--- src/rtl/reg_bank_seq.sv ---
// reg_bank_seq: four-entry operand register bank feeding a downstream 4:1 nibble selector.
//
// Holds four WIDTH-bit operands (a/b/c/d) written through a ready/valid port and drives the
// selector's 2-bit sel either from a registered manual select (IDLE) or from an auto-scan FSM
// that steps sel 0->1->2->3, holding each value for SCAN_DWELL cycles.
//
// Ports:
//   clk_i          clock, all state changes on the rising edge
//   reset_i        synchronous active-high reset, overrides every other input
//   wr_en_i        write request (valid)
//   wr_addr_i      target register: 0=a 1=b 2=c 3=d
//   wr_data_i      write data
//   wr_ready_o     write accepted this cycle when wr_en_i & wr_ready_o
//   man_sel_i      manual select, followed while IDLE
//   scan_start_i   start auto-scan (level, acted on in IDLE only)
//   scan_stop_i    abort auto-scan
//   a_o..d_o       registered operands
//   sel_o          registered select
//   scan_busy_o    high while scanning
//   scan_done_o    one-cycle pulse on scan completion or abort
//
// Build option: define REG_BANK_SCAN_WRAP_EN to make the scan wrap 3->0 and run until
// scan_stop_i. Undefined (default): a single pass 0..3, then completion.

module reg_bank_seq #(
  parameter int unsigned      WIDTH      = 4,
  parameter int unsigned      SCAN_DWELL = 1,  // legal range 1..15
  parameter logic [WIDTH-1:0] RESET_VAL  = '0
) (
  input  logic             clk_i,
  input  logic             reset_i,
  input  logic             wr_en_i,
  input  logic [1:0]       wr_addr_i,
  input  logic [WIDTH-1:0] wr_data_i,
  output logic             wr_ready_o,
  input  logic [1:0]       man_sel_i,
  input  logic             scan_start_i,
  input  logic             scan_stop_i,
  output logic [WIDTH-1:0] a_o,
  output logic [WIDTH-1:0] b_o,
  output logic [WIDTH-1:0] c_o,
  output logic [WIDTH-1:0] d_o,
  output logic [1:0]       sel_o,
  output logic             scan_busy_o,
  output logic             scan_done_o
);

  typedef enum logic [1:0] {
    StIdle,
    StScan,
    StDone
  } state_e;

  localparam logic [3:0] CntLast = 4'(SCAN_DWELL - 1);

  state_e           state_q, state_d;
  logic [1:0]       sel_q, sel_d;
  logic [3:0]       cnt_q, cnt_d;
  logic [WIDTH-1:0] ops_q [4];
  logic [WIDTH-1:0] ops_d [4];

  // Never overwrite the operand that is currently presented downstream during a scan.
  assign wr_ready_o = !((state_q == StScan) && (wr_addr_i == sel_q));

  always_comb begin
    ops_d = ops_q;
    if (wr_en_i && wr_ready_o) begin
      ops_d[wr_addr_i] = wr_data_i;
    end
  end

  always_comb begin
    state_d = state_q;
    sel_d   = sel_q;
    cnt_d   = cnt_q;
    unique case (state_q)
      StIdle: begin
        sel_d = man_sel_i;
        // Stop wins over start, so asserting both leaves the bank idle.
        if (scan_start_i && !scan_stop_i) begin
          state_d = StScan;
          sel_d   = 2'd0;
          cnt_d   = 4'd0;
        end
      end
      StScan: begin
        if (scan_stop_i) begin
          state_d = StDone;
          cnt_d   = 4'd0;
        end else if (cnt_q == CntLast) begin
          cnt_d = 4'd0;
`ifdef REG_BANK_SCAN_WRAP_EN
          sel_d = sel_q + 2'd1;
`else
          // Last step of the single pass: keep sel at 3 through DONE.
          if (sel_q == 2'd3) begin
            state_d = StDone;
          end else begin
            sel_d = sel_q + 2'd1;
          end
`endif
        end else begin
          cnt_d = cnt_q + 4'd1;
        end
      end
      StDone: begin
        state_d = StIdle;
      end
      default: begin
        state_d = StIdle;
      end
    endcase
  end

  always_ff @(posedge clk_i) begin
    if (reset_i) begin
      state_q <= StIdle;
      sel_q   <= 2'd0;
      cnt_q   <= 4'd0;
      for (int i = 0; i < 4; i++) begin
        ops_q[i] <= RESET_VAL;
      end
    end else begin
      state_q <= state_d;
      sel_q   <= sel_d;
      cnt_q   <= cnt_d;
      ops_q   <= ops_d;
    end
  end

  assign a_o         = ops_q[0];
  assign b_o         = ops_q[1];
  assign c_o         = ops_q[2];
  assign d_o         = ops_q[3];
  assign sel_o       = sel_q;
  assign scan_busy_o = (state_q == StScan);
  assign scan_done_o = (state_q == StDone);

endmodule

--- config.mk ---
export PLATFORM = asap7
export DESIGN_NAME = reg_bank_seq
export DESIGN_NICKNAME = d
export VERILOG_FILES = /design/src/rtl/reg_bank_seq.sv
export SDC_FILE = /design/constraint.sdc
export NUM_CORES = 1
export LEC_CHECK = 0
export ABC_AREA = 1
export BUFFER_PORTS_ARGS = -buffer_cell BUFx3_ASAP7_75t_R
export CAP_MARGIN = 20
export CORE_MARGIN = 0.75
export CORE_UTILIZATION = 55
export CORNER = TC
export CTS_CLUSTER_DIAMETER = 10
export DETAILED_ROUTE_END_ITERATION = 6
export PLACE_DENSITY = 0.81
export RECOVER_POWER = 100
export SYNTH_ARGS = -nofsm -noshare
export SYNTH_HDL_FRONTEND = slang
export SYNTH_SLANG_ARGS = --single-unit
--- constraint.sdc ---
# times in ps, capacitances in fF
create_clock -name clk_i -period 250 [get_ports clk_i]
set_input_delay 12.5 -clock clk_i [delete_from_list [all_inputs] [get_ports clk_i]]
set_output_delay 12.5 -clock clk_i [all_outputs]
set_load 1 [all_outputs]
==> results_dict.tcl <==
set metrics [dict create \
    status "finished, final reports clean" \
    dieHeight_um 7.80 \
    required_ps 290 \
    fillers 215 \
    place_congestion 0.486 \
    fp.dieW_um 7.80 \
    synth.distinct_cells 21 \
    irDropWorstVdd_v 0.00401 \
    num_io_pins 34 \
    clock_latency_ps 50 \
    min-delay-path-class "input pin to flop" \
    clock-root-buffer "BUFx2" \
    critPathCaptureType "flop" \
    wl_per_cell_um 1.38 \
    grt_max_degree 22 \
    grt_pass1_wl_um 610 \
    drt_iter0_markers 21 \
    finalSetupViolCount 0 \
    p_leak_nw 22.3 \
    overflow 0 \
    arrival_ps 282 \
    start_util_pct 56.0 \
    slew_viol_final 0 \
    pre_cts_ws_ps 18.9 \
    numCtsBuffers 3 \
    grt_use_total_pct 8.01 \
    report.final.hold_viol_count 0 \
    synth.yosys.seq_area_share_pct 32.1 \
    critPathLaunchType "flop" \
    worst_pin_slew_ps 84.8 \
    powerDensity_nw_per_um2 9190 \
    dr_total_vias 1449 \
    wirelength_um 356 \
    htreeDepth 1 \
    syn_nets 185 \
    viasPerCell 5.62 \
    synth_area_um2 21.8 \
    fin_crit_sh_pct 96.7 \
    ys_ff_latch 24 \
    tritoncts "built" \
    crit_type "flop to flop" \
    timing.fmax_mhz 4140 \
    fp.coreArea_um2 38.9 \
    grt_pass1_vias 1526 \
    total_power_mw 0.241 \
    regArea_um2 7.01 \
    cp_max_fo 16 \
    clock_path_buffers 2 \
    slew_headroom_pct 73.5 \
    hpwl_um 289 \
    synth.avg_cell_area_um2 0.127 \
    multi_input_area_um2 12.0 \
    area_growth_pct 20.3 \
    antenna_cells 0 \
    finalWorstSetupSlack_ps 8.29 \
    finalClockSkew_ps 4.67 \
    ys_warn_count 1 \
    min_period_ps 242 \
    drive_gt1_share_pct 29.2 \
    placementRows 23 \
    ant_nets 0 \
    num-nets-final 226 \
    dr.pass1.iters 2 \
    io_buffers 33 \
    max-cap-violations 0 \
    die_area_um2 60.8 \
    clk_pin_slew_worst_paths_ps 43 \
    drc 0 \
    netlist_instances 172 \
    clkSinkCount 24 \
]
[path summary, 6_finish.rpt]
kind | start | end | slack (ps) | depth (start not counted)
worst min register to register | a_o[3] | a_o[3] | 63 | 3
worst max register to register | state_q[0] | a_o[2] | 8 | 8
worst min-delay path | wr_data_i[2] | b_o[2] | 4 | 4
worst max-delay path | state_q[0] | a_o[2] | 8 | 8
[sequential cells by signal, summed over array words and instances, names as in the netlist]
signal and count:
b_o 4, c_o 4, a_o 4, state_q 2, d_o 4, cnt_q 4
sel_o 2
[cells by family (layout without fill, tap and decap cells)]
group | count (synthesis) | in the layout | share of synthesized area [%]
AOI/OAI and AO/OA | 53 | 53 | 28.1
DFF | 24 | 24 | 32.1
and+or+nand+nor | 47 | 47 | 25.2
buffers and inverters | 46 | 86 | 13.0
xor gates and xnor gates | 2 | 2 | 1.61
[area by class of cell]
class	count	area share (%)
tap	46	5.11
timing repair buffer	46	15.1
multi-input combinational	102	45.6
clock inverter	1	0.278
inverter	36	6.34
clock buffer	3	0.834
sequential	24	26.7
[cell usage after synthesis (all sizes together)]
master,number,share of area (%)
INV,36,8.3
AOI21,24,13
DFFHQN,24,32
OAI21,22,12
NAND3,16,12
NAND2,14,5.9
BUF,10,4.7
NOR2,8,3.2
OA21,4,1.9
AND3,3,1.2
AND2,2,0.80
AO21,2,0.80
NOR3,2,1.5
XOR2,2,1.6
AND4,1,0.47
AOI211,1,0.80
OR3,1,0.40
[critical path: stages (launching register included)]
cell and delay, ps:
DFFHQNx1 73, INVx2 18, NAND2x2 21, AOI21x1 20, AOI21x1 17, BUFx10 32, NAND3x1 13, AOI21x1 13
BUFx2 22
[layer usage]
layer	global-route usage, %	vias up	wire length [um]
M1	-	625	-
M2	14.5	740	115
M3	18.8	61	200
M4	1.91	23	24
M5	3.20	0	16
M6	0	0	0
M7	0	-	0
[per-stage QoR]
| stage | area [um2] | hold WS [ps] | setup TNS, ps | std cells | utilization, % |
|---|---|---|---|---|---|
| finish | 26.2 | 4.48 | 0 | 258 | 67.4 |
| global route | 26.2 | 1.83 | -0.0933 | 258 | 67.4 |
| CTS | 26.3 | 2.86 | 0 | 257 | 67.7 |
| detailed placement | 25.4 | 49.0 | 0 | 244 | 65.3 |
| global placement | 25.4 | 49.1 | 0 | 244 | 65.3 |
| floorplan | 21.8 | 29.0 | 0 | 172 | - |
[layout by cell type, fill, tap and decap left out]
| cell | synthesis | layout |
|---|---|---|
| AOI211x1 | 1 | 1 |
| NAND3x1 | 16 | 16 |
| NAND2x2 | 1 | 1 |
| AND4x1 | 1 | 1 |
| AO21x1 | 2 | 2 |
| BUFx6f | 4 | 1 |
| AND3x1 | 3 | 3 |
| NOR3x1 | 2 | 2 |
| DFFHQNx1 | 24 | 23 |
| INVx1 | 22 | 32 |
| AOI21x1 | 24 | 24 |
| NOR2x1 | 8 | 8 |
| AND2x2 | 2 | 2 |
| XOR2x1 | 2 | 2 |
| OA21x2 | 4 | 4 |
| BUFx2 | 6 | 20 |
| BUFx3 | 0 | 27 |
| NAND2x1 | 13 | 13 |
| DFFHQNx2 | 0 | 1 |
| INVx3 | 2 | 3 |
| INVx2 | 12 | 2 |
| OR3x1 | 1 | 1 |
| OAI21x1 | 22 | 22 |
| BUFx10 | 0 | 1 |
[power breakdown]
part | leakage [nW] | internal [mW] | total [mW] | switching [mW]
Clock | 0.281 | 0.0142 | 0.0506 | 0.0363
Combinational | 16.6 | 0.0264 | 0.0677 | 0.0413
Sequential | 5.36 | 0.119 | 0.123 | 0.00405
[repair_timing]
item,CTS,global route
hold buffers,9,0
setup buffers,0,1
gates resized for setup,0,2
endpoints found under the hold margin,19,0
endpoints found under the setup margin,0,1
No activity file was read; power rests on OpenSTA's default activity.
